[src/rtl/spart_pkg.sv]
// ============================================================================
// Module : spart_pkg
// Brief  : Shared SPART types and constants for the transmit and receive stages.
// Rev    : 1.0 - initial release
// ============================================================================
`default_nettype none

package spart_pkg;

  localparam int SPART_DATA_BITS  = 8;
  localparam int SPART_OVERSAMPLE = 16;

  typedef enum logic [2:0] {
    IDLE      = 3'd0,
    START     = 3'd1,
    DATA      = 3'd2,
    STOP      = 3'd3,
    WAIT_IDLE = 3'd4
  } rx_state_t;

endpackage

`default_nettype wire

[src/rtl/sync2.sv]
// ============================================================================
// Module : sync2
// Brief  : Two-flop synchronizer for asynchronous single-bit inputs.
// Rev    : 1.0 - initial release
// ============================================================================
`default_nettype none

module sync2 #(
  parameter logic RST_VAL = 1'b1
) (
  input  logic clk,
  input  logic rst_n,
  input  logic d_i,
  output logic q_o
);

  logic meta_q;

  always_ff @(posedge clk or negedge rst_n) begin
    if (!rst_n) begin
      meta_q <= RST_VAL;
      q_o    <= RST_VAL;
    end else begin
      meta_q <= d_i;
      q_o    <= meta_q;
    end
  end

endmodule

`default_nettype wire

[src/rtl/receive.sv]
// ============================================================================
// Module : receive
// Brief  : SPART 8N1 receive stage with oversampled start validation.
// Rev    : 1.0 - initial release
// ============================================================================
`default_nettype none

module receive
  import spart_pkg::*;
#(
  parameter int OVERSAMPLE = SPART_OVERSAMPLE
) (
  input  logic                       clk,
  input  logic                       rst_n,
  input  logic                       receive_baud,
  input  logic                       rxd,
  input  logic                       receive_read_en,
  output logic [SPART_DATA_BITS-1:0] receive_read_line,
  output logic                       rda,
  output logic                       framing_err,
  output logic                       overrun_err,
  output logic                       receive_start
);

  localparam int SW = $clog2(OVERSAMPLE);
  localparam int BW = $clog2(SPART_DATA_BITS);
  localparam logic [SW-1:0] MID_M1   = SW'(OVERSAMPLE / 2 - 1);
  localparam logic [SW-1:0] SAMP_END = SW'(OVERSAMPLE - 1);
  localparam logic [BW-1:0] BIT_LAST = BW'(SPART_DATA_BITS - 1);

  logic                       rxd_s;
  rx_state_t                  state_q;
  logic [SW-1:0]              samp_cnt_q;
  logic [BW-1:0]              bit_cnt_q;
  logic [SPART_DATA_BITS-1:0] shreg_q;
  logic                       w_mid_bit;

  sync2 #(.RST_VAL(1'b1)) u_rxd_sync (
    .clk   (clk),
    .rst_n (rst_n),
    .d_i   (rxd),
    .q_o   (rxd_s)
  );

  // After start validation the counter is re-zeroed at mid-bit, so each wrap lands mid-bit.
  assign w_mid_bit = receive_baud && (samp_cnt_q == SAMP_END);

  always_ff @(posedge clk or negedge rst_n) begin
    if (!rst_n) begin
      state_q           <= IDLE;
      samp_cnt_q        <= '0;
      bit_cnt_q         <= '0;
      shreg_q           <= '0;
      receive_read_line <= '0;
      rda               <= 1'b0;
      framing_err       <= 1'b0;
      overrun_err       <= 1'b0;
      receive_start     <= 1'b0;
    end else begin
      receive_start <= 1'b0;
      if (receive_baud) begin
        samp_cnt_q <= samp_cnt_q + 1'b1;
      end
      if (receive_read_en) begin
        rda         <= 1'b0;
        framing_err <= 1'b0;
        overrun_err <= 1'b0;
      end

      case (state_q)
        IDLE: begin
          if (!rxd_s) begin
            samp_cnt_q <= '0;
            state_q    <= START;
          end
        end
        START: begin
          if (receive_baud && (samp_cnt_q == MID_M1)) begin
            if (!rxd_s) begin
              receive_start <= 1'b1;
              samp_cnt_q    <= '0;
              bit_cnt_q     <= '0;
              state_q       <= DATA;
            end else begin
              state_q <= IDLE;
            end
          end
        end
        DATA: begin
          if (w_mid_bit) begin
            shreg_q   <= {rxd_s, shreg_q[SPART_DATA_BITS-1:1]};
            bit_cnt_q <= bit_cnt_q + 1'b1;
            if (bit_cnt_q == BIT_LAST) begin
              state_q <= STOP;
            end
          end
        end
        STOP: begin
          // Frame completion overrides a coincident read.
          if (w_mid_bit) begin
            receive_read_line <= shreg_q;
            rda               <= 1'b1;
            framing_err       <= ~rxd_s;
            overrun_err       <= rda & ~receive_read_en;
            state_q           <= rxd_s ? IDLE : WAIT_IDLE;
          end
        end
        WAIT_IDLE: begin
          if (rxd_s) begin
            state_q <= IDLE;
          end
        end
        default: state_q <= IDLE;
      endcase
    end
  end

endmodule

`default_nettype wire

[config.mk]
export PLATFORM = ihp-sg13g2
export DESIGN_NAME = receive
export DESIGN_NICKNAME = d
export VERILOG_FILES = /design/src/rtl/spart_pkg.sv /design/src/rtl/sync2.sv /design/src/rtl/receive.sv
export SDC_FILE = /design/constraint.sdc
export NUM_CORES = 1
export LEC_CHECK = 0
export ABC_AREA = 1
export BUFFER_PORTS_ARGS = -buffer_cell sg13g2_buf_2
export CORE_UTILIZATION = 53
export CTS_BUF_LIST = sg13g2_buf_8
export CTS_CLUSTER_SIZE = 7
export DETAILED_ROUTE_END_ITERATION = 12
export PLACE_DENSITY = 0.89
export SETUP_SLACK_MARGIN = 0.3
export SLEW_MARGIN = 20
export SYNTH_ARGS = -nofsm -noshare
export SYNTH_HDL_FRONTEND = slang
export SYNTH_SLANG_ARGS = --single-unit
[constraint.sdc]
create_clock -name clk -period 1.02 [get_ports clk]
set_clock_uncertainty 0.1 [all_clocks]
set_input_delay 0.153 -clock clk [delete_from_list [all_inputs] [get_ports clk]]
set_output_delay 0.153 -clock clk [all_outputs]
set_load 0.02 [all_outputs]
-- Yosys cells after proc, flatten, opt, wreduce, memory -nomap -nowiden
Index checks and enable logic that the tools add are counted.
- equal/unequal tests: 14
- order comparisons: 0
- shift operators: 0
- multipliers: 0
- div/mod/pow operators: 0
- bitwise logic cells: 3
- muxes and demuxes: 29
- reduce and logical (&&, ||, !) cells: 8
- $add $sub $neg: 2
- operators by type and width (kind ; count):
    $mux W3 ; 10
    $pmux W3 S5 ; 1
    $mux W1 ; 12
    $mux W4 ; 3
    $ne A2 B2 Y1 const B ; 6
    $pmux W4 S2 ; 1
    $eq A3 B2 Y1 const B ; 2
    $eq A3 B3 Y1 const B ; 2
    $pmux W3 S2 ; 1
    $reduce_and A6 Y1 ; 1
    $add A4 B1 Y4 const B ; 1
    $eq A4 B3 Y1 const B ; 1
    $eq A4 B4 Y1 const B ; 1
    $reduce_and A2 Y1 ; 2
    $reduce_and A4 Y1 ; 1
    $add A3 B1 Y3 const B ; 1
    $eq A3 B1 Y1 const B ; 1
    $logic_not A3 Y1 ; 1
    $logic_and A1 B1 Y1 ; 2
    $mux W2 ; 1
    $ne A2 B1 Y1 const B ; 1
    $not A1 Y1 ; 2
    $reduce_bool A2 Y1 ; 1
    $and A1 B1 Y1 ; 1
- input port bits: 5
- flip-flop bits (word level): 32
- logic and storage cells: 67
- memories kept: 0
- output and inout port bits: 12
- latch bits: 0
- memory bits (writable): 0
- bits in read-only memories: 0

-- Longest topological paths before layout
Gate-level depths: netlist of the first run.
- depth in word-level cells: 5
- depth in mapped cells: 8

-- Hierarchy
From an unflattened synthesis of the first run, not the netlist that was laid out.
- cell total of the unflattened synthesis: 160
- area, all modules: 2591.0 sq um
- modules (own cells, without submodules) (module ; cells an instance ; instances ; area each (sq um)):
    receive ; 156 ; 1 ; 2478.5
    sync2 ; 4 ; 1 ; 112.5

-- Worst setup path before layout of the first run
Ideal clock, no wire load.
- kind: register -> register
- start point: reg samp_cnt_q[0]
- end point: reg shreg_q[6]
- library setup time: 126 ps
- stages on the path, launching flop included: 8
- slack: -21 ps
- buffers on the path: 1
- period minus slack after synthesis: 1041 ps
- arrival time: 814 ps
- path through: dfrbpq_1 nand2_2 nor2b_2 nand3_1 nor2_2 buf_8 nand2_2 o21ai_1
- cells in the longest elaborated chain, start to end: 3
- RTL lines (item ; RTL line ; RTL):
    start, declared ; receive.sv:33 ; logic [SW-1:0] samp_cnt_q;
    start signal, assigned ; receive.sv:62 ; samp_cnt_q <= samp_cnt_q + 1'b1;
    $eq A4 B4 Y1 ; receive.sv:46 ; assign w_mid_bit = receive_baud && (samp_cnt_q == SAMP_END);
    $logic_and A1 B1 Y1 ; receive.sv:46 ;
    $reduce_and A2 Y1 (no source line) ; - ;
    end signal, assigned ; receive.sv:91 ; shreg_q <= {rxd_s, shreg_q[SPART_DATA_BITS-1:1]};
    end, declared ; receive.sv:35 ; logic [SPART_DATA_BITS-1:0] shreg_q;
Every way passes these cells.
A chain may end at the register's enable or synchronous reset.

-- Final worst setup path of the first run
- start point: reg state_q[2]
- end point: reg shreg_q[0]
- cells in the longest elaborated chain, start to end: 2
- RTL lines (item ; RTL line ; RTL):
    start, declared ; receive.sv:32 ; rx_state_t state_q;
    start signal, assigned ; receive.sv:105 ; state_q <= rxd_s ? IDLE : WAIT_IDLE;
    $eq A3 B2 Y1 ; receive.sv:70 ; case (state_q)
    $reduce_and A2 Y1 (no source line) ; - ;
Every way passes these cells.

==> results.toml, run 1 <==
[outcome]
outcome = "finished, violations left"
violations = "negative setup slack"

[detailed_routing]
final_antenna_net_count = 0
num_vias = 1621
drt_first_iter_violations = 121
drc = 0
first_pass_iters = 4
via_per_inst = 6.73
routed_wirelength_mm = 7.37
wl_per_cell_um = 30.6

[timing]
fmax_mhz = 824
worst_slack_ns = -0.193
rsz0062_at_grt = "yes"
period_needed_ns = 1.21
finalSetupViolCount = 28
worstMarginPinSlew_ns = 0.232
layout_worst_path_cycle_share_pct = 119
slew_viol_final = 0
drv_fanout = 0
setup_tns_ns = -3.65
relSlewSlack_pct = 90.7
hold_viol = 0
whs_ns = 0.0936

[placement]
port_buffers = 16
place.gp.congestion = 0.454
dp_cells = 206
dp_hpwl_mm = 3.37

[floorplan]
core-area_sq_um = 4770
die_w_um = 105
io_pins = 17
num_rows = 18
die_area_sq_um = 11100
tapCellCount = 0
initial_core_util_pct = 55.1
die_h_um = 105

[global_routing]
grt_use_metal4_pct = 1.37
grt_pass1_wl_mm = 8.70
grt_start_max_net_pins = 9
metal3_usage_pct = 9.31
grt_busiest_layer = "Metal2"
grt-ovfl-total = 0
grt_usage_pct = 7.29
first_global_vias = 1407
grt_use_metal2_pct = 20.1
antenna_found_initial = 0

[power_and_ir_drop]
p_per_area_nw_per_um2 = 996
ir_drop_mv = 5.65
total_power_uw = 3820
leakage_uw = 0.104

[logic_synthesis]
yosys_warnings = 1
yosys-mux-area-fraction_pct = 0
synth.yosys.seq_area_share_pct = 59.6
yosys_register_bits = 32
synth_xor_area_share_pct = 0
netlist_area_sq_um = 2630
netlist_instances = 165
synth-simple-area-share_pct = 28.3
syn_nets = 170
syn_area_per_cell_sq_um = 15.9
synth_compound_area_share_pct = 6.90
synth_cell_types = 17
synth_comb_area_leader = "simple AND/OR/NAND/NOR gates"

[cts]
cts_buffers = 9
clock_latency_ns = 0.17
cts_sinks = 32
cts_tree = "built"
clk_pin_slew_worst_paths_ns = 0.03
htreeDepth = 3
max-clock-path-buffers = 2
cts-root-buf = "buf_8"

[final_layout]
diodes = 0
final_util_pct = 80.5
fin_nets = 241
syn_to_final_growth_pct = 46.0
layout_common_cells = "32 x buf_1, 29 x nand2_1, 28 x buf_8"
final_cells = 241
final_common_cell = "buf_1"
final_layout_size_suffix_gt1_share_pct = 41.1

[worst_hold_path]
whs_path_depth = 0
hold_path_class = "register to register"

[critical_path]
cp.arrival_ns = 1.14
worst-path-max-fanout = 6
path_class = "register to register"
worstSetupEndpointType = "register"
worstPathRequired_ns = 0.95
startpoint_type = "register"
r2r_cells = 6

[run]
drv_cap = 0
==> kinds of logic after synthesis <==
family	after synthesis
AOI/OAI and AO/OA	20
DFF	32
buffers and inverters	21
and+or+nand+nor	92
==> cells in the mapped netlist <==
library cell	n	share of area (%)
nor3_1	9	3.1
nand2b_1	1	0.35
nor2_2	1	0.41
nand2_2	3	1.2
o21ai_1	17	5.9
buf_1	2	0.55
inv_1	18	3.7
buf_8	1	0.90
nor3_2	1	0.62
nand3_1	9	3.1
nor2b_2	1	0.48
nand3b_1	1	0.48
nand2_1	48	13
a21oi_1	3	1.0
dfrbpq_1	32	60
nor2_1	14	3.9
nor2b_1	4	1.4
==> layer usage <==
metal | part of all wire [%] | wire length [um]
Metal2 | 50 | 3650
Metal3 | 36 | 2660
Metal4 | 14 | 1060
Metal5 | 0 | 0
==> per-stage QoR <==
stage | worst slack [ns] | area [sq um]
floorplan | -0.0176 | 2670
global route | -0.262 | 3840
detailed placement | -0.123 | 2990
finish | -0.193 | 3840
CTS | -0.0399 | 3490
global placement | -0.0641 | 2990
==> cell type report <==
type,instances,area [sq um]
Sequential cell,32,1590
Multi-Input combinational cell,112,1090
Fill cell,142,931
Timing Repair Buffer,63,802
Clock buffer,9,212
Inverter,18,103
Clock inverter,7,38.1
==> power by group <==
part,internal (uW),switching [uW],total (uW)
clock network,668,394,1060
logic,319,505,824
registers,1840,92.8,1940
total,2830,992,3820
==> timing repair <==
action / CTS / global route
endpoints found under the setup margin: 33 / 38
setup buffers: 11 / 7
gates resized for setup: 24 / 50
hold endpoints to repair: 1 / 0
hold buffers: 1 / 0
pin swaps: 7 / 11
==> sequential cells by signal (all words and copies together), names as in the netlist <==
signal and count:
u_rxd_sync.q_o 1, bit_cnt_q 3, overrun_err 1, receive_start 1, u_rxd_sync.meta_q 1, shreg_q 8, framing_err 1, receive_read_line 8
rda 1, state_q 3, samp_cnt_q 4
==> final timing paths <==
kind                                              to               from  slack, ns
worst max-delay path                      shreg_q[0]         state_q[2]      -0.19
worst min-delay path                  u_rxd_sync.q_o  u_rxd_sync.meta_q       0.09
worst max register to register            shreg_q[0]         state_q[2]      -0.19
worst min register to register        u_rxd_sync.q_o  u_rxd_sync.meta_q       0.09
max in group asynchronous       receive_read_line[0]              rst_n       0.38
min in group asynchronous                 shreg_q[1]              rst_n       0.13
==> worst max-delay path: stages, from the launching register on <==
cell and delay [ns]:
dfrbpq_2 0.21, nor2_1 0.18, nand2_2 0.15, nor2_2 0.18, buf_8 0.13, nand2_2 0.06
o21ai_1 0.06
Power figures use the tool's default switching activity.
==> inputs of run 2 (changes only) <==
Settings changed: GPL_TIMING_DRIVEN set to 0.
==> results.toml, run 2 (synthesis gave the netlist of run 1 again) <==
[outcome]
outcome = "finished, violations left"
violations = "negative setup slack"

[final_layout]
reg_top3 = "receive_read_line x8, shreg_q x8, samp_cnt_q x4"
layout_common_cells = "32 x nand2_1, 25 x buf_8, 23 x inv_1"
fin_nets = 233
final_layout_size_suffix_gt1_share_pct = 42.5
final_common_cell = "nand2_1"
syn_to_final_growth_pct = 45.5
final_util_pct = 80.3
diodes = 0

[floorplan]
io_pins = 17
core-area_sq_um = 4770
die_area_sq_um = 11100
initial_core_util_pct = 55.1
num_rows = 18
die_w_um = 105
die_h_um = 105
tapCellCount = 0

[timing]
whs_ns = 0.0920
worstMarginPinSlew_ns = 0.251
period_needed_ns = 1.28
finalSetupViolCount = 27
relSlewSlack_pct = 90.0
slew_viol_final = 0
layout_worst_path_cycle_share_pct = 126
fmax_mhz = 780
worst_slack_ns = -0.261
hold_viol = 0
rsz0062_at_grt = "yes"
drv_fanout = 0

[detailed_routing]
final_antenna_net_count = 0
routed_wirelength_mm = 7.74
first_pass_iters = 4
drt_first_iter_violations = 180
via_per_inst = 6.79
drc = 0
num_vias = 1582
wl_per_cell_um = 33.2

[run]
drv_cap = 0

[placement]
dp_hpwl_mm = 3.35
port_buffers = 16
place.gp.congestion = 0.451

[power_and_ir_drop]
ir_drop_mv = 8.44
leakage_uw = 0.107
p_per_area_nw_per_um2 = 1000

[critical_path]
cp_num_cells = 9
cpMostUsedCell = "nand2_1"
worstPathCellList = "nand2b_2 -> buf_1 -> nand2_1 -> nor2b_1 -> nor2_1 -> nand2_1 -> nor2_1 -> nand2_1 -> nand2_1"
r2r_cells = 9
worst-path-max-fanout = 7
path_class = "register to register"
cp_slowest_cell = "dfrbpq_2"
worstSetupEndpointType = "register"
worstPathRequired_ns = 0.96
startpoint_type = "register"
timing.rr.end = "state_q[0]"
r2r_start = "state_q[2]"
critPathBufInv = 1
cp.arrival_ns = 1.22
r2r_slack_ns = -0.26
crit_family = "simple AND/OR/NAND/NOR gates"
max_stage_delay_ns = 0.24

[cts]
cts-root-buf = "buf_8"
cts_buffers = 9
clock_latency_ns = 0.17
cts_sinks = 32
max-clock-path-buffers = 2
clk_pin_slew_worst_paths_ns = 0.03
cts_tree = "built"
htreeDepth = 3

[worst_hold_path]
hold_end = "u_rxd_sync.q_o"
whs_path_depth = 0
hold_path_class = "register to register"
hold_path_startpoint = "u_rxd_sync.meta_q"

[global_routing]
grt_usage_pct = 7.97
grt_pass1_wl_mm = 9.35
grt-ovfl-total = 0
antenna_found_initial = 0
first_global_vias = 1371
grt_start_max_net_pins = 9
## run 2: worst max path at each step
stage	from	endpoint	slack [ns]
finish	state_q[2]	state_q[0]	-0.26
global placement	receive_baud	shreg_q[6]	-0.18
CTS	samp_cnt_q[0]	bit_cnt_q[2]	-0.09
detailed placement	receive_baud	shreg_q[6]	-0.45
global route	samp_cnt_q[0]	state_q[0]	-0.30
floorplan	samp_cnt_q[0]	shreg_q[6]	-0.02
## run 2: power breakdown
part	switching (uW)	internal [uW]	total, uW
Sequential	92.3	1850	1940
Combinational	519	302	820
Clock	412	668	1080
## run 2: repair_timing
item / CTS / global route
setup buffers: 18 / 9
pin swaps: 13 / 7
hold buffers: 1 / 0
resized for setup: 49 / 33
setup endpoints to repair: 49 / 41
hold endpoints to repair: 1 / 0
## run 2: through the flow
step                power [uW]  setup slack, ns  instances  setup TNS [ns]  instance area [sq um]
floorplan                 2250          -0.0176        165         -0.0358                   2670
global placement          2330           -0.184        181           -2.12                   2820
detailed placement        2370           -0.447        189           -6.41                   2880
CTS                       3550          -0.0938        224           -1.42                   3550
global route              3950           -0.304        233           -5.99                   3830
finish                    3840           -0.261        233           -4.16                   3830
## run 2: layer usage
metal   up-vias  wire length, um  track usage [%]
Metal2      766             3810             22.8
Metal1      681                -                -
Metal5        -                0                0
Metal3      135             2960             10.6
Metal4        0              977            0.133
## run 2: cell type report
type,count,area [sq um]
flip-flops and latches,32,1600
fillers,131,942
clock buffers,9,212
inverters,18,102
repair buffers,52,751
clock inverters,7,38.1
multi-input cells,112,1060
plain buffers,3,70.8
==> inputs of run 3 (changes only) <==
Settings changed: CORE_ASPECT_RATIO set to 1.4, CORE_UTILIZATION 53 to 30, PLACE_DENSITY 0.89 to 0.59.
==> results.toml, run 3 (synthesis gave the netlist of run 1 again) <==
[detailed_routing]
drc = 0
wl_per_cell_um = 20.5
final_antenna_net_count = 0
via_per_inst = 5.54
drt_first_iter_violations = 99
first_pass_iters = 4
num_vias = 1351
routed_wirelength_mm = 5.01

[critical_path]
path_class = "register to register"
max_stage_delay_ns = 0.19
timing.rr.end = "samp_cnt_q[1]"
crit_family = "buffers and inverters"
critPathBufInv = 9
r2r_slack_ns = -0.15
worstSetupEndpointType = "register"
r2r_cells = 12
startpoint_type = "register"
startpoint = "samp_cnt_q[0]"
cp.arrival_ns = 1.11
worstPathCellList = "nand2_2 -> buf_1 -> buf_1 -> buf_1 -> buf_1 -> buf_2 -> buf_1 -> buf_1 -> buf_1 -> inv_2 -> nor2_2 -> nor3_2"
cp_slowest_cell = "dfrbpq_2"
r2r_start = "samp_cnt_q[0]"
cpMostUsedCell = "buf_1"
worst-path-max-fanout = 3
worstPathRequired_ns = 0.96

[worst_hold_path]
hold_path_class = "register to register"
hold_path_startpoint = "u_rxd_sync.meta_q"
hold_end = "u_rxd_sync.q_o"
whs_path_depth = 0

[final_layout]
final_layout_size_suffix_gt1_share_pct = 38.9
layout_common_cells = "31 x buf_1, 28 x nand2_1, 27 x buf_8"
diodes = 0
post-route-cell-area_sq_um = 3920
final_util_pct = 47.1
fin_nets = 244
final_common_cell = "buf_1"
reg_top3 = "receive_read_line x8, shreg_q x8, samp_cnt_q x4"
syn_to_final_growth_pct = 49.1

[timing]
worstMarginPinSlew_ns = 0.194
whs_ns = 0.0920
slew_viol_final = 0
fmax_mhz = 853
relSlewSlack_pct = 92.3
hold_viol = 0
worst_slack_ns = -0.153
drv_fanout = 0
layout_worst_path_cycle_share_pct = 115
period_needed_ns = 1.17
rsz0062_at_grt = "yes"
finalSetupViolCount = 28

[power_and_ir_drop]
p_comb_share_pct = 20.0
p_seq_share_pct = 51.8
p_sw_uw = 873
leakage_uw = 0.309
p_sw_share_pct = 23.5
p_int_uw = 2840
ir_drop_mv = 6.54
power_frac_clock_pct = 28.2
p_per_area_nw_per_um2 = 946

[placement]
dpl-instance-area_sq_um = 2880
place.gp.congestion = 0.436
dp_hpwl_mm = 3.14
port_buffers = 16
place_ws_ns = -0.455

[cts]
htreeDepth = 3
cts_tree = "built"
clock_latency_ns = 0.17
cts_buffers = 9
cts_sinks = 32
clk_pin_slew_worst_paths_ns = 0.03
max-clock-path-buffers = 2
cts-root-buf = "buf_8"

[global_routing]
antenna_found_initial = 0
grt-ovfl-total = 0
grt_pass1_wl_mm = 7.87
first_global_vias = 1302
grt_start_max_net_pins = 9
grt_usage_pct = 4.39

[floorplan]
io_pins = 17
die_w_um = 114
core-area_sq_um = 8330
die_h_um = 146
initial_core_util_pct = 31.6
tapCellCount = 0
num_rows = 28
die_area_sq_um = 16600

[outcome]
outcome = "finished, violations left"
violations = "negative setup slack"

[run]
drv_cap = 0
## run 3: cell count changes in the layout (fill, tap and decap cells not counted)
cell      previous run  this run
dfrbpq_1            16        18
buf_8               25        27
nor3_1               3         4
buf_1               17        31
nand2b_1             0         1
nand2_2             19        23
inv_2                2         1
inv_1               23        24
nand2_1             32        28
dfrbpq_2            16        14
nor3_2               7         6
buf_4                1         0
nand2b_2             1         0
buf_2               17        13
## run 3: how the worst max path moves through the flow
stage                          to  slack [ns]  cells past startpoint
finish              samp_cnt_q[1]       -0.15                     12
global route        samp_cnt_q[1]       -0.20                     12
CTS                    state_q[1]       -0.09                      8
detailed placement     shreg_q[7]       -0.46                      9
global placement       shreg_q[6]       -0.23                      8
floorplan              shreg_q[6]       -0.02                      7
## run 3: what timing repair did
action,CTS,global route
setup endpoints to repair,49,47
setup buffers,27,11
hold buffers,1,0
endpoints found under the hold margin,1,0
gates resized for setup,42,40
pin swaps,14,16
## run 3: through the flow
| stage | std cells | total power (uW) | TNS (ns) |
|---|---|---|---|
| global placement | 181 | 2360 | -3.08 |
| CTS | 233 | 3570 | -1.30 |
| detailed placement | 189 | 2370 | -6.18 |
| global route | 244 | 3880 | -3.83 |
| finish | 244 | 3710 | -2.00 |
| floorplan | 165 | 2250 | -0.0358 |
## run 3: area by class of cell
class	count	area, sq um
Clock buffer	9	212
Fill cell	488	4410
Clock inverter	7	38.1
Multi-Input combinational cell	112	1060
Inverter	18	99.8
Timing Repair Buffer	63	849
Buffer	3	70.8
Sequential cell	32	1590
## run 3: worst reg2reg max path: stages (launching register included)
cell and delay, ns:
dfrbpq_2 0.19, nand2_2 0.07, buf_1 0.08, buf_1 0.06, buf_1 0.06, buf_1 0.07, buf_2 0.08, buf_1 0.07
buf_1 0.06, buf_1 0.07, inv_2 0.04, nor2_2 0.03, nor3_2 0.07
## run 3: power groups by stage
| stage | clock (uW) | sequential [uW] | combinational (uW) |
|---|---|---|---|
| after floorplan | 0 | 1900 | 343 |
| after global placement | 0 | 1910 | 449 |
| after detailed placement | 0 | 1920 | 454 |
| after CTS | 1080 | 1910 | 583 |
| after global routing | 1130 | 1930 | 814 |
| final | 1050 | 1920 | 741 |
## run 3: layer usage
layer   track usage (%)  vias up  routed length (um)
Metal2             11.9      613                3000
Metal1                -      708                   -
Metal5                0        -                   0
Metal4                0        0                 145
Metal3             6.17       30                1870
